$ cat config.mk
export PLATFORM = asap7
export DESIGN_NAME = io_pipelined_interconnect
export DESIGN_NICKNAME = d
export VERILOG_FILES = /design/src/rtl/io_pipelined_interconnect.sv
export SDC_FILE = /design/constraint.sdc
export NUM_CORES = 1
export LEC_CHECK = 0
export BUFFER_PORTS_ARGS = -buffer_cell BUFx2_ASAP7_75t_R
export CAP_MARGIN = 0
export CORE_UTILIZATION = 42
export CORNER = BC
export DETAILED_ROUTE_END_ITERATION = 10
export GPL_ROUTABILITY_DRIVEN = 0
export PLACE_DENSITY = 0.78
export SYNTH_ARGS = -nofsm -noshare
export SYNTH_HDL_FRONTEND = slang
export SYNTH_SLANG_ARGS = --single-unit
$ cat constraint.sdc
# times in ps, capacitances in fF
create_clock -name clk -period 201 [get_ports clk]
set_input_delay 30.15 -clock clk [delete_from_list [all_inputs] [get_ports clk]]
set_output_delay 30.15 -clock clk [all_outputs]
set_load 3 [all_outputs]
$ cat src/rtl/io_pipelined_interconnect.sv
// Round-robin IO arbiter onto a valid/ready bus with an in-order {core, thread} tag FIFO.
// Define IO_PERF_COUNTERS_EN to add the perf_io_requests / perf_io_stall_cycles outputs.
module io_pipelined_interconnect #(
    parameter int NUM_REQUESTERS   = 4,
    parameter int ADDR_WIDTH       = 32,
    parameter int DATA_WIDTH       = 32,
    parameter int THREAD_IDX_WIDTH = 2,
    parameter int MAX_OUTSTANDING  = 4,
    localparam int CORE_W = (NUM_REQUESTERS > 1) ? $clog2(NUM_REQUESTERS) : 1
) (
    input  logic                                     clk,
    input  logic                                     reset,
    input  logic [NUM_REQUESTERS-1:0]                ior_request_valid,
    input  logic [NUM_REQUESTERS-1:0]                ior_is_store,
    input  logic [NUM_REQUESTERS*ADDR_WIDTH-1:0]     ior_address,
    input  logic [NUM_REQUESTERS*DATA_WIDTH-1:0]     ior_value,
    input  logic [NUM_REQUESTERS*THREAD_IDX_WIDTH-1:0] ior_thread_idx,
    output logic [NUM_REQUESTERS-1:0]                ii_ready,
    output logic                                     ii_response_valid,
    output logic [CORE_W-1:0]                        ii_response_core,
    output logic [THREAD_IDX_WIDTH-1:0]              ii_response_thread_idx,
    output logic [DATA_WIDTH-1:0]                    ii_response_read_value,
    output logic                                     io_req_valid,
    input  logic                                     io_req_ready,
    output logic                                     io_req_is_store,
    output logic [ADDR_WIDTH-1:0]                    io_req_address,
    output logic [DATA_WIDTH-1:0]                    io_req_write_data,
    input  logic                                     io_rsp_valid,
    input  logic [DATA_WIDTH-1:0]                    io_rsp_read_data
`ifdef IO_PERF_COUNTERS_EN
    ,
    output logic [31:0]                              perf_io_requests,
    output logic [31:0]                              perf_io_stall_cycles
`endif
);

    localparam int PTR_W = $clog2(MAX_OUTSTANDING);
    localparam int CNT_W = PTR_W + 1;
    localparam int TAG_W = CORE_W + THREAD_IDX_WIDTH;

    logic [CORE_W-1:0]           arb_ptr_q, arb_ptr_d;
    logic [CORE_W-1:0]           grant;
    logic [CORE_W-1:0]           cand;
    logic                        found;
    logic                        accept;
    logic                        fifo_full, fifo_empty, pop;
    logic [PTR_W-1:0]            wr_ptr_q, rd_ptr_q;
    logic [CNT_W-1:0]            count_q, count_d;
    logic [TAG_W-1:0]            tag_mem_q [MAX_OUTSTANDING];
    logic [TAG_W-1:0]            head_tag;
    logic [THREAD_IDX_WIDTH-1:0] grant_thread;
    logic                        rsp_valid_q;
    logic [CORE_W-1:0]           rsp_core_q;
    logic [THREAD_IDX_WIDTH-1:0] rsp_thread_q;
    logic [DATA_WIDTH-1:0]       rsp_data_q;

    // Grant ignores io_req_ready so the bus may derive ready from valid.
    always_comb begin
        grant = '0;
        found = 1'b0;
        cand  = '0;
        for (int i = 0; i < NUM_REQUESTERS; i++) begin
            cand = CORE_W'((int'(arb_ptr_q) + i) % NUM_REQUESTERS);
            if (!found && ior_request_valid[cand]) begin
                grant = cand;
                found = 1'b1;
            end
        end
    end

    assign fifo_full  = (count_q == CNT_W'(MAX_OUTSTANDING));
    assign fifo_empty = (count_q == '0);
    assign pop        = io_rsp_valid && !fifo_empty;
    assign head_tag   = tag_mem_q[rd_ptr_q];

    assign io_req_valid      = (|ior_request_valid) && !fifo_full;
    assign accept            = io_req_valid && io_req_ready;
    assign io_req_is_store   = ior_is_store[grant];
    assign io_req_address    = ior_address[int'(grant)*ADDR_WIDTH +: ADDR_WIDTH];
    assign io_req_write_data = ior_value[int'(grant)*DATA_WIDTH +: DATA_WIDTH];
    assign grant_thread      = ior_thread_idx[int'(grant)*THREAD_IDX_WIDTH +: THREAD_IDX_WIDTH];

    always_comb begin
        ii_ready        = '0;
        ii_ready[grant] = accept;
    end

    always_comb begin
        arb_ptr_d = arb_ptr_q;
        if (accept) begin
            if (int'(grant) == NUM_REQUESTERS - 1) arb_ptr_d = '0;
            else arb_ptr_d = grant + CORE_W'(1);
        end
    end

    always_comb begin
        count_d = count_q;
        if (accept && !pop) count_d = count_q + CNT_W'(1);
        else if (!accept && pop) count_d = count_q - CNT_W'(1);
    end

    always_ff @(posedge clk) begin
        if (reset) begin
            arb_ptr_q   <= '0;
            wr_ptr_q    <= '0;
            rd_ptr_q    <= '0;
            count_q     <= '0;
            rsp_valid_q <= 1'b0;
        end else begin
            arb_ptr_q   <= arb_ptr_d;
            count_q     <= count_d;
            rsp_valid_q <= pop;
            if (accept) wr_ptr_q <= wr_ptr_q + PTR_W'(1);
            if (pop) rd_ptr_q <= rd_ptr_q + PTR_W'(1);
        end
    end

    // Tag storage and response payload carry no reset.
    always_ff @(posedge clk) begin
        if (accept) tag_mem_q[wr_ptr_q] <= {grant, grant_thread};
        if (pop) begin
            rsp_core_q   <= head_tag[TAG_W-1 -: CORE_W];
            rsp_thread_q <= head_tag[THREAD_IDX_WIDTH-1:0];
            rsp_data_q   <= io_rsp_read_data;
        end
    end

    assign ii_response_valid      = rsp_valid_q;
    assign ii_response_core       = (NUM_REQUESTERS == 1) ? '0 : rsp_core_q;
    assign ii_response_thread_idx = rsp_thread_q;
    assign ii_response_read_value = rsp_data_q;

`ifdef IO_PERF_COUNTERS_EN
    logic [31:0] perf_req_q, perf_stall_q;

    always_ff @(posedge clk) begin
        if (reset) begin
            perf_req_q   <= '0;
            perf_stall_q <= '0;
        end else begin
            if (accept) perf_req_q <= perf_req_q + 32'd1;
            if ((|ior_request_valid) && !accept) perf_stall_q <= perf_stall_q + 32'd1;
        end
    end

    assign perf_io_requests     = perf_req_q;
    assign perf_io_stall_cycles = perf_stall_q;
`endif

    always @(posedge clk) begin
        if (!reset) begin
            assert (!(io_rsp_valid && fifo_empty))
                else $warning("io_rsp_valid with empty tag FIFO; response dropped");
        end
    end

endmodule

**After elaboration in Yosys (flattened, before gate mapping)**

Memory sizes are Yosys's and may differ from the RTL's. A register that Yosys moved wholly into a read port is not among the register bits.
Index checks and enable logic that the tools add are counted.

- Memories kept: 1
- Output and inout bits: 107
- Word-level logic and storage cells: 70
- Input bits: 308
- Bits in registers: 42
- Bits in writable memories: 16

- Eq/ne operators: 2
- Add/sub/neg operators: 8
- Order comparisons: 6
- Bitwise gates (word level): 1
- Shift-type cells: 3
- Mux-type cells: 24
- Reductions and logical operators: 19

Memory list:

| name | words | bits a word | read ports | clocked after memory_dff | write ports | line | RTL |
|---|---|---|---|---|---|---|---|
| tag_mem_q | 4 | 4 | 1 | 1 | 1 | 49 | `logic [TAG_W-1:0] tag_mem_q [MAX_OUTSTANDING];` |

Operator list:

| kind | number |
|---|---|
| 128-bit by 8-bit indexed part select with 32-bit output | 2 |
| 2-bit by 3-bit < comparator with 1-bit output, second input constant | 5 |
| 1-bit two-way mux | 11 |
| 1-bit binary-select mux with 2-bit select | 5 |
| 2-bit two-way mux | 5 |
| 1-bit logical AND | 9 |
| 2-bit by 1-bit adder with 2-bit output, second input constant | 4 |
| 8-bit by 4-bit indexed part select with 2-bit output | 1 |
| 1-bit logical NOT | 7 |
| 3-bit two-way mux | 2 |
| 2-bit adder, second input constant | 2 |
| 4-bit AND | 1 |
| 4-bit OR reduction | 1 |
| 3-bit by 1-bit adder with 3-bit output, second input constant | 1 |
| 3-bit equality test, second input constant | 1 |
| 3-bit logical NOT | 1 |
| 3-bit by 1-bit subtractor with 3-bit output, second input constant | 1 |
| 1-bit demux with 2-bit select | 1 |
| 2-bit by 1-bit equality test with 1-bit output, second input constant | 1 |
| 2-bit by 1-bit greater-or-equal comparator with 1-bit output, second input constant | 1 |
| 2-bit nonzero test | 1 |

**Longest topological paths before layout**

Gate-level depths: netlist of run 1.

- Word-level depth: 17
- Depth in mapped cells: 9
- Gate-level depth less buffers: 8

**Least setup slack after synthesis of run 1**

No wires, ideal clock.

- Path type: reg2reg
- From: reg count_q[1]
- To: reg count_q[2]
- Cell stages (with the launch flop): 10
- Buffers on the path: 1
- Clock period less this slack: 220.9 ps
- Arrival: 205.7 ps
- Slack: -19.9 ps
- Required time: 185.8 ps
- Setup time: 15.2 ps
- Cells stage by stage: DFFHQNx1 > NAND2x1 > OA211x2 > BUFx4f > AND2x2 > FAx1 > INVx1 > AND3x1 > OR3x1 > AOI21x1

- Cells in the longest elaborated chain, start to end: 7
- Elaborated cells on any way between the ends: 16
- Classes of those cells: add/sub: 2; eq/ne: 1; mux: 2; reduce/logical: 11

RTL lines:

| item | line | RTL |
|---|---|---|
| start: declaration | 48 | `logic [CNT_W-1:0] count_q, count_d;` |
| start signal: assignment | 111 | `count_q <= count_d;` |
| parallel branches: the longest is 7 deep, another holds 3-bit by 1-bit subtractor with 3-bit output | - |  |

Several ways; the timed one is not identified. The select of a mux whose other input is x is not followed.
A chain may end at the register's enable or synchronous reset.

**Worst setup path in the final report of run 1**

- From: reg arb_ptr_q[0]
- To: out io_req_address[24]

- Cells in the longest elaborated chain, start to end: 13
- Elaborated cells on any way between the ends: 25
- Classes of those cells: add/sub: 3; shift: 1; mux: 15; reduce/logical: 6

RTL lines:

| item | line | RTL |
|---|---|---|
| start: declaration | 41 | `logic [CORE_W-1:0] arb_ptr_q, arb_ptr_d;` |
| start signal: assignment | 110 | `arb_ptr_q <= arb_ptr_d;` |
| parallel branches: the longest is 11 deep, another holds 2-bit by 1-bit adder with 2-bit output | - |  |
| 2-bit two-way mux * | 64 | `if (!found && ior_request_valid[cand]) begin` |
| 128-bit by 8-bit indexed part select with 32-bit output * | 79 | `assign io_req_address = ior_address[int'(grant)*ADDR_WIDTH +: ADDR_WIDTH];` |
| end: declaration | 26 | `output logic [ADDR_WIDTH-1:0] io_req_address,` |

Every way passes the cells marked *. The select of a mux whose other input is x is not followed.

==> summary.md, run 1 <==
| Metric | Value |
|---|---|
| Worst setup SP type | `flop` |
| Overall Global Routing Usage | `0.136` |
| Post-synth design cell area | `89.6 sq um` |
| Syn avg cell area | `0.125 sq um` |
| Drt pass-1 iters | `4` |
| CTS tree | `built` |
| WS Path Type | `reg -> out` |
| Top-count cell post-synth | `OA211x2` |
| P&R area growth vs syn | `51.0%` |
| Die width | `16.6 microns` |
| Layout Skew | `4.03 ps` |
| Worst-path clk slew | `18 ps` |
| Latest clock arrival within the worst-skew pair | `47 ps` |
| YS warnings | `1` |
| Final hold viol count | `0` |
| Pwr Density | `32300 nW/um^2` |
| Final worst setup slack | `-75.4 ps` |
| Final Max Tran Viols | `0` |
| Outcome | `complete, but fails checks` |
| Clock sinks | `62` |
| Via count | `9504` |
| Post-Syn Nets | `1028` |
| PortBufs | `414` |
| # rows | `53` |
| Ys async rst share | `0` |
| Peak VDD IR | `10.8 mV` |
| Fill count | `1042` |
| Grt ovf | `0` |
| Data required time of the worst path | `171 ps` |
| Clock buffer depth | `2` |
| Post-synth top area share | `0.202` |
| Overall routed net length | `3190 microns` |
| Post-synth top cells | `OA211x2 (146), AOI21x1 (136), AOI211x1 (65)` |
| Max-slew headroom | `0.761` |
| Most used DFF post-synth | `DFFHQNx1` |
| H-tree depth | `3` |
| Top cells by area, synth | `DFFHQNx1 (20%), OA211x2 (19%), AOI21x1 (18%), AOI211x1 (13%), BUFx2 (4.8%)` |
| Number of remaining DRC errors | `0` |
| Register area | `18.1 sq um` |
| Failing checks | `negative setup slack` |
| Core area | `208 sq um` |
| Fmax achieved | `3620 MHz` |
| Final period utilization | `1.38` |
| Via density | `7.43` |
| Hold slack | `4.46 ps` |
| Final ANT Viol Nets | `0` |
| Min-Delay Path Class | `in -> reg` |
| Post-DP HPWL | `2490 microns` |
| # IOs | `415` |
| LEAKAGE | `82.7 nW` |
| Post-synthesis sequential area ratio | `0.202` |
| CTS buffer count | `9` |
| Area of the multi-input gates | `61.6 sq um` |
| Clk root buf | `BUFx4` |
| Setup-failing EPs final | `81` |
| Avg WL per Cell | `2.49 microns` |
| Number of global-route vias before repair | `9060` |
| Period minus WS final | `276 ps` |
| Die Y | `16.6 microns` |
| Die ar. | `276 sq um` |
| Antenna Cells | `0` |
| Layout cell share with drive strength beyond 1 | `0.656` |
| Slew @ Worst Pin | `76.5 ps` |
| First-pass GRT wire length | `4820 microns` |
| Fin nets | `1478` |
| Maxcap violations | `0` |
| Synthesized flop and latch total | `62` |
| Synth area leader | `DFFHQNx1` |
| RSZ-0062 raised after global routing | `yes` |
| CP arrival | `246 ps` |
| Syn Inst Count | `719` |
| Synth unique cells | `28` |
| Total power draw | `4.37 mW` |
| Worst setup EP type | `output pin` |
| Starting Density | `0.431` |
| Largest net degree at the start of global routing | `43` |
| Critical path fanouts, max | `14` |
| DR iter-0 viols | `317` |
## worst max-delay path, stage by stage (launching register included)
cell and delay [ps]:
DFFHQNx1 49, AO21x1 26, NAND2x2 16, OAI21x1 18, BUFx6f 21, BUFx12f 20
AOI211x1 16, AOI21x1 9, BUFx3 16
## timing repair
action	in CTS	in global routing
pin swaps	33	9
cloned	20	0
hold buffers	1	0
gates resized for setup	118	12
endpoints found under the hold margin	1	0
setup buffers	14	1
setup endpoints to repair	75	84
## path summary, 6_finish.rpt
kind / from / endpoint / slack [ps] / cells past startpoint
worst min-delay path: reset / count_q[2] / 4 / 3
worst min register to register: tag_mem_q[2][3] / tag_mem_q[2][3] / 35 / 1
worst max-delay path: arb_ptr_q[0] / io_req_address[24] / -75 / 8
worst max register to register: arb_ptr_q[0] / tag_mem_q[0][1] / -18 / 8
## area by class of cell
type,count,area share
Inverter,57,0.0185
Sequential cell,62,0.134
Timing Repair Buffer,528,0.357
Multi-Input combinational cell,511,0.456
Tap cell,106,0.0229
Clock inverter,3,0.00162
Clock buffer,13,0.0105
## power breakdown
part / total [mW] / internal, mW / switching, mW
Combinational: 3.02 / 1.55 / 1.47
Sequential: 1.01 / 0.879 / 0.128
Clock: 0.339 / 0.172 / 0.168
## cell families after synthesis
logic type | count (synthesis) | share of synthesized area
adder cells (fa/ha/maj) | 1 | 0.00228
XOR/XNOR | 5 | 0.00895
buffers and inverters | 146 | 0.113
AO/OA/AOI/OAI | 420 | 0.591
flip-flops | 62 | 0.202
AND/OR/NAND/NOR | 85 | 0.0832
## layout by cell type (no fill, tap or decap), drive strengths merged, types with 10 or more instances in the layout
cell type  instances
OA211            146
AOI21            136
INV               60
AND3              12
BUF              541
NOR2              10
OA21              10
AOI211            65
AO21              40
AND2              42
DFFHQN            62
NAND2             16
## registers in the layout (all words and copies together), names as in the netlist
name                    count
wr_ptr_q                    2
ii_response_read_value     32
ii_response_core            2
rd_ptr_q                    2
arb_ptr_q                   2
ii_response_valid           1
count_q                     3
ii_response_thread_idx      2
tag_mem_q                  16
## stage by stage
step | cell area [sq um] | utilization | setup WS [ps] | std cells | setup TNS [ps]
floorplan | 92.2 | - | -6.99 | 719 | -221
CTS | 135 | 0.648 | -71.5 | 1280 | -4769
detailed placement | 125 | 0.599 | -30.0 | 1229 | -1846
global placement | 125 | 0.599 | -28.1 | 1229 | -1723
finish | 135 | 0.651 | -75.4 | 1280 | -5053
global route | 135 | 0.651 | -82.2 | 1280 | -5628
## metal layers
| layer | wire length [microns] | up-vias | share of wire | global-route usage |
|---|---|---|---|---|
| M7 | 0 | - | 0 | 0 |
| M6 | 0 | 0 | 0 | 0 |
| M5 | 313 | 2 | 0.098 | 0.0792 |
| M4 | 583 | 249 | 0.18 | 0.103 |
| M3 | 1350 | 871 | 0.42 | 0.242 |
| M2 | 944 | 4805 | 0.30 | 0.252 |
| M1 | - | 3577 | - | - |
(Power assumes the default switching activity.)
==> inputs of run 2 (changes only) <==
--- a/config.mk
+++ b/config.mk
@@ -5,6 +5,7 @@
 export SDC_FILE = /design/constraint.sdc
 export NUM_CORES = 1
 export LEC_CHECK = 0
+export ABC_AREA = 1
 export BUFFER_PORTS_ARGS = -buffer_cell BUFx2_ASAP7_75t_R
 export CAP_MARGIN = 0
 export CORE_UTILIZATION = 42
==> summary.md, run 2 <==
| Metric | Value |
|---|---|
| CTS buffer count | `9 (unchanged)` |
| # rows | `53 (unchanged)` |
| Max-slew headroom | `0.766 (+0.00521)` |
| RR Endpoint | `tag_mem_q[2][1]` |
| YS warnings | `1 (unchanged)` |
| Maxcap violations | `0 (unchanged)` |
| Overall Global Routing Usage | `0.135 (-0.000570)` |
| # IOs | `415 (unchanged)` |
| Die Y | `16.4 microns (-1.3%)` |
| Commonest non-fill, non-tap cell in the layout | `BUFx2` |
| P&R area growth vs syn | `56.9%` |
| Syn Inst Count | `816 (+13%)` |
| CTS tree | `built` |
| Post-DP HPWL | `2570 microns (+3.3%)` |
| Post-synth top area share | `0.208 (+0.00602)` |
| Fmax achieved | `2880 MHz (-20%)` |
| Data required time of the worst path | `171 ps (about the same)` |
| Clk root buf | `BUFx4` |
| Top cells by area, synth | `DFFHQNx1 (21%), NAND2x1 (18%), AO21x1 (13%), OAI21x1 (11%), AOI21x1 (11%)` |
| Grt ovf | `0 (unchanged)` |
| Final hold viol count | `0 (unchanged)` |
| Overall routed net length | `3160 microns (-0.94%)` |
| Synth area leader | `DFFHQNx1` |
| Via count | `9422 (-0.86%)` |
| Top-count cell post-synth | `NAND2x1` |
| Number of remaining DRC errors | `0 (unchanged)` |
| Fin nets | `1617 (+9.4%)` |
| DRT M2 WL | `895 microns (-5.2%)` |
| Starting Density | `0.423 (-0.00777)` |
| Outcome | `complete, but fails checks` |
| DR iter-0 viols | `92 (-71%)` |
| Failing checks | `negative setup slack` |
| Hold path startpoint | `io_rsp_read_data[6]` |
| Reg-to-reg slack, setup | `-100 ps (-83 ps)` |
| Most used DFF post-synth | `DFFHQNx1` |
| Worst-path clk slew | `15 ps (-3 ps)` |
| Latest clock arrival within the worst-skew pair | `45 ps (-2 ps)` |
| Synthesized flop and latch total | `62 (unchanged)` |
| Via density | `6.64 (-11%)` |
| Slew @ Worst Pin | `74.9 ps (-1.67 ps)` |
| Drt pass-1 iters | `4 (unchanged)` |
| Post-synth top cells | `NAND2x1 (179), AO21x1 (133), OAI21x1 (85)` |
| Layout cell share with drive strength beyond 1 | `0.497 (-0.159)` |
| Worst reg-to-reg path cell count | `17 (+9)` |
| First-pass GRT wire length | `4560 microns (-5.3%)` |
| Number of global-route vias before repair | `9138 (+0.86%)` |
| Core Util, Final | `0.664 (+0.0132)` |
| Period minus WS final | `347 ps (+70.4 ps)` |
| WS Path Type | `reg -> out` |
| Synth unique cells | `21 (-25%)` |
| Inst Count DP | `1363 (+11%)` |
| Post-synth design cell area | `87.0 sq um (-2.9%)` |
| Number of flip-flops in the largest register | `32 (unchanged)` |
| Core area | `206 sq um (-1.1%)` |
| Die ar. | `269 sq um (-2.5%)` |
| Avg WL per Cell | `2.23 microns (-11%)` |
| Clock buffer depth | `2 (unchanged)` |
| Ys async rst share | `0 (unchanged)` |
| M4 wire length | `543 microns (-6.9%)` |
| H-tree depth | `3 (unchanged)` |
| Commonest cells after routing, fill and taps aside | `BUFx2 (363), NAND2x1 (159), AO21x1 (133), BUFx3 (125), OAI21x1 (85)` |
| Critical path fanouts, max | `11 (-3)` |
| Largest net degree at the start of global routing | `38 (-12%)` |
| Hold path endpoint | `ii_response_read_value[6]` |
| Post-Layout Cell Count | `1419 (+11%)` |
| Setup-failing EPs final | `87 (+7.4%)` |
| Antenna Cells | `0 (unchanged)` |
| Final ANT Viol Nets | `0 (unchanged)` |
| Min-Delay Path Class | `in -> reg` |
| Syn avg cell area | `0.107 sq um (-14%)` |
| Final worst setup slack | `-146 ps (-70.4 ps)` |
| Final period utilization | `1.73 (+0.350)` |
| M3 routed WL | `1400 microns (+3.6%)` |
| Die width | `16.4 microns (-1.3%)` |
| Layout Skew | `2.45 ps (-1.58 ps)` |
| Clock sinks | `62 (unchanged)` |
| Worst setup EP type | `output pin` |
| PortBufs | `414 (unchanged)` |
| CP arrival | `317 ps (+70 ps)` |
| RSZ-0062 raised after global routing | `yes` |
| Worst setup SP type | `flop` |
| Fill count | `1075 (+3.2%)` |
| Final Max Tran Viols | `0 (unchanged)` |
| Post-synthesis sequential area ratio | `0.208 (+0.00602)` |
| Hold Path Depth | `3 (unchanged)` |
| R2r startpoint | `arb_ptr_q[0]` |
| Post-Syn Nets | `1125 (+9.4%)` |
==> run 2: worst max-delay path by stage <==
stage | from | to | cells past startpoint
6_report | arb_ptr_q[0] | io_req_address[3] | 14
3_3_place_gp | arb_ptr_q[0] | io_req_address[23] | 15
3_5_place_dp | arb_ptr_q[0] | io_req_write_data[27] | 13
5_1_grt | arb_ptr_q[0] | io_req_write_data[4] | 14
4_1_cts | arb_ptr_q[0] | io_req_address[28] | 15
2_1_floorplan | arb_ptr_q[0] | io_req_write_data[27] | 13
==> run 2: cell type report <==
type | count | area, sq um | area share
clock inverter | 1 | 0.0729 | 0.000534
multi-input combinational | 636 | 63.3 | 0.464
tap | 106 | 3.09 | 0.0227
clock buffer | 15 | 1.97 | 0.0144
inverter | 56 | 2.60 | 0.0190
sequential | 62 | 18.1 | 0.133
timing repair buffer | 543 | 47.3 | 0.347
==> run 2: cells by family after synthesis <==
| kind of cell | after synthesis | share of synthesized area |
|---|---|---|
| and+or+nand+nor | 324 | 0.332 |
| AOI/OAI and AO/OA | 309 | 0.368 |
| buffers and inverters | 118 | 0.0862 |
| DFF | 62 | 0.208 |
| xor gates and xnor gates | 2 | 0.00369 |
| adders and majority gates | 1 | 0.00235 |
==> run 2: metrics by stage <==
step | instance area (sq um) | hold WS [ps] | TNS, ps | setup WS (ps)
5_1_grt | 136 | 3.76 | -11720 | -157
3_5_place_dp | 125 | 35.2 | -7332 | -97.2
3_3_place_gp | 125 | 34.9 | -7174 | -94.4
4_1_cts | 132 | 5.19 | -10528 | -144
6_report | 136 | 6.52 | -10794 | -146
2_1_floorplan | 87.7 | 34.0 | -6439 | -83.4
==> run 2: repair_timing <==
item / 4_1_cts / 5_1_grt
gates cloned: 7 / 5
setup endpoints to repair: 88 / 88
hold endpoints to repair: 1 / 0
setup buffers: 14 / 15
pin swaps: 5 / 30
hold buffers: 1 / 0
resized for setup: 86 / 65
==> run 2: routing by layer <==
metal,share of wire,global-route usage,vias up
M7,0,0,-
M6,0.0019,0.00286,6
M5,0.10,0.0814,6
M4,0.17,0.0965,249
M3,0.44,0.251,783
M2,0.28,0.241,4686
M1,-,-,3692
==> run 2: worst max-delay path, stage by stage, from the launching register on <==
cell and delay [ps]:
DFFHQNx2 53, BUFx6f 21, BUFx6f 13, OAI21x1 13, NOR2x2 14, NOR2x2 12
NOR2x2 11, BUFx3 15, AOI21x1 13, INVx2 9, NOR2x2 16, BUFx4 32
AO21x1 17, OAI21x1 9, BUFx3 16
Power of run 2 is not shown: default switching activity piles up to over one toggle a cycle in this logic, so the estimate is an artifact.
==> inputs of run 3 (changes only) <==
--- a/config.mk
+++ b/config.mk
@@ -10,8 +10,10 @@
 export CAP_MARGIN = 0
 export CORE_UTILIZATION = 42
 export CORNER = BC
+export CTS_CLUSTER_DIAMETER = 8
 export DETAILED_ROUTE_END_ITERATION = 10
 export GPL_ROUTABILITY_DRIVEN = 0
+export MAX_ROUTING_LAYER = M5
 export PLACE_DENSITY = 0.78
 export SYNTH_ARGS = -nofsm -noshare
 export SYNTH_HDL_FRONTEND = slang
==> summary.md, run 3 (synthesis results as in run 2) <==
| Metric | Value |
|---|---|
| Setup_tns | `-11085 ps (-291 ps)` |
| Core area | `206 sq um (unchanged)` |
| Placed inst area | `125 sq um (-0.14%)` |
| Hold Path Depth | `3 (unchanged)` |
| Reg-to-reg slack, setup | `-119 ps (-18 ps)` |
| Critical path fanouts, max | `10 (-1)` |
| Worst setup EP type | `output pin` |
| RR Endpoint | `tag_mem_q[2][1]` |
| Setup-failing EPs final | `87 (unchanged)` |
| Hold path endpoint | `ii_response_read_value[2]` |
| CP max stage delay | `54 ps (about the same)` |
| Max-slew headroom | `0.775 (+0.00910)` |
| Fin nets | `1635 (+1.1%)` |
| Clk root buf | `BUFx4` |
| Slew @ Worst Pin | `71.9 ps (-2.91 ps)` |
| Final ANT Viol Nets | `0 (unchanged)` |
| PortBufs | `414 (unchanged)` |
| Hold path startpoint | `io_rsp_read_data[2]` |
| Failing checks | `negative setup slack` |
| DR iter-0 viols | `161 (+75%)` |
| Die width | `16.4 microns (unchanged)` |
| Overall routed net length | `3200 microns (+1.3%)` |
| Worst reg-to-reg path cell count | `19 (+2)` |
| Min-Delay Path Class | `in -> reg` |
| Post-route cell area | `138 sq um (+1.4%)` |
| Post-Layout Cell Count | `1437 (+1.3%)` |
| Number of flip-flops in the largest register | `32 (unchanged)` |
| Drt pass-1 iters | `4 (unchanged)` |
| # IOs | `415 (unchanged)` |
| # rows | `53 (unchanged)` |
| Grt ovf | `0 (unchanged)` |
| Period minus WS final | `345 ps (-2.22 ps)` |
| Hold slack | `5.35 ps (-1.17 ps)` |
| Latest clock arrival within the worst-skew pair | `46 ps (about the same)` |
| Maxcap violations | `0 (unchanged)` |
| Overall Global Routing Usage | `0.177 (+0.0413)` |
| Final period utilization | `1.71 (-0.0110)` |
| CP arrival | `314 ps (-2 ps)` |
| WS Path Type | `reg -> out` |
| First-pass GRT wire length | `4600 microns (+0.79%)` |
| Worst setup SP type | `flop` |
| Cell Chain, Critical Path | `BUFx6f -> XOR2x2 -> NOR2x2 -> NOR2x2 -> NOR2x2 -> AOI21x1 -> NOR2x2 -> BUFx6f -> BUFx6f -> NAND2x1 -> AO21x1 -> OAI21x1 -> BUFx2` |
| RSZ-0062 raised after global routing | `yes` |
| Fmax achieved | `2900 MHz (+0.64%)` |
| Outcome | `complete, but fails checks` |
| Via density | `6.57 (-1.1%)` |
| R2r startpoint | `arb_ptr_q[0]` |
| Largest net degree at the start of global routing | `38 (unchanged)` |
| Final worst setup slack | `-144 ps (+2.22 ps)` |
| Die ar. | `269 sq um (unchanged)` |
| Die Y | `16.4 microns (unchanged)` |
| Starting Density | `0.423 (unchanged)` |
| CTS buffer count | `9 (unchanged)` |
| Clock sinks | `62 (unchanged)` |
| Post-DP HPWL | `2540 microns (-1.4%)` |
| Via count | `9439 (+0.18%)` |
| Layout Skew | `2.80 ps (+0.348 ps)` |
| Number of global-route vias before repair | `9185 (+0.51%)` |
| Most common cell on crit path | `NOR2x2` |
| Worst-path clk slew | `17 ps (+2 ps)` |
| Layout cell share with drive strength beyond 1 | `0.502 (+0.00454)` |
| Inst Count DP | `1359 (-0.29%)` |
| Avg WL per Cell | `2.23 microns (about the same)` |
| Crit path max-delay cell type | `DFFHQNx2` |
| Final hold viol count | `0 (unchanged)` |
| Final Max Tran Viols | `0 (unchanged)` |
| CTS tree | `built` |
| Number of remaining DRC errors | `0 (unchanged)` |
| H-tree depth | `3 (unchanged)` |
| Antenna Cells | `0 (unchanged)` |
| Commonest cells after routing, fill and taps aside | `BUFx2 (363), NAND2x1 (163), AO21x1 (133), BUFx3 (129), OAI21x1 (85)` |
| Commonest non-fill, non-tap cell in the layout | `BUFx2` |
| Clock buffer depth | `2 (unchanged)` |
| Data required time of the worst path | `171 ps (about the same)` |
| P&R area growth vs syn | `59.1%` |
-- run 3: cell count changes in the layout (fill, tap and decap cells not counted), sizes merged --
cell,before,now
INV,57,60
BUF,558,573
-- run 3: worst max path at each step --
stage                  from               endpoint  slack, ps  depth (start not counted)
5_1_grt        arb_ptr_q[0]   io_req_write_data[9]       -153                         13
3_3_place_gp   arb_ptr_q[0]   io_req_write_data[6]        -94                         12
2_1_floorplan  arb_ptr_q[0]  io_req_write_data[27]        -83                         13
4_1_cts        arb_ptr_q[0]  io_req_write_data[28]       -138                         14
3_5_place_dp   arb_ptr_q[0]  io_req_write_data[23]        -97                         12
6_report       arb_ptr_q[0]   io_req_write_data[9]       -144                         13
-- run 3: cell type report --
class	count	area, sq um
fill	1096	67.2
multi-input combinational	636	62.9
timing repair buffer	561	49.4
sequential	62	18.1
tap	106	3.09
inverter	56	2.60
clock buffer	12	1.82
clock inverter	4	0.394
-- run 3: timing repair --
action                                 CTS  global route
pin swaps                                7            15
cloned                                   6             7
hold buffers                             1             0
setup endpoints to repair               88            88
setup buffers                           19            30
gates resized for setup                 89            68
endpoints found under the hold margin    1             0
-- run 3: per-stage QoR --
step           utilization  setup WS, ps
6_report             0.673          -144
5_1_grt              0.673          -153
2_1_floorplan            -         -83.4
3_5_place_dp         0.608         -96.8
4_1_cts              0.647          -138
3_3_place_gp         0.608         -94.0
-- run 3: metal layers --
layer / global-route usage / routed length, microns
M2: 0.256 / 966
M6: - / 0
M3: 0.255 / 1450
M5: 0.0743 / 296
M4: 0.0878 / 490
M7: - / 0
-- run 3: worst max-delay path, delay by kind of cell (launching register included) --
family	cells	cell delay (ps)
xor+xnor	1	30
buf+inv	4	79
simple gates	5	58
flops	1	54
compound gates	3	40
Power of run 3 is left out for the same reason.
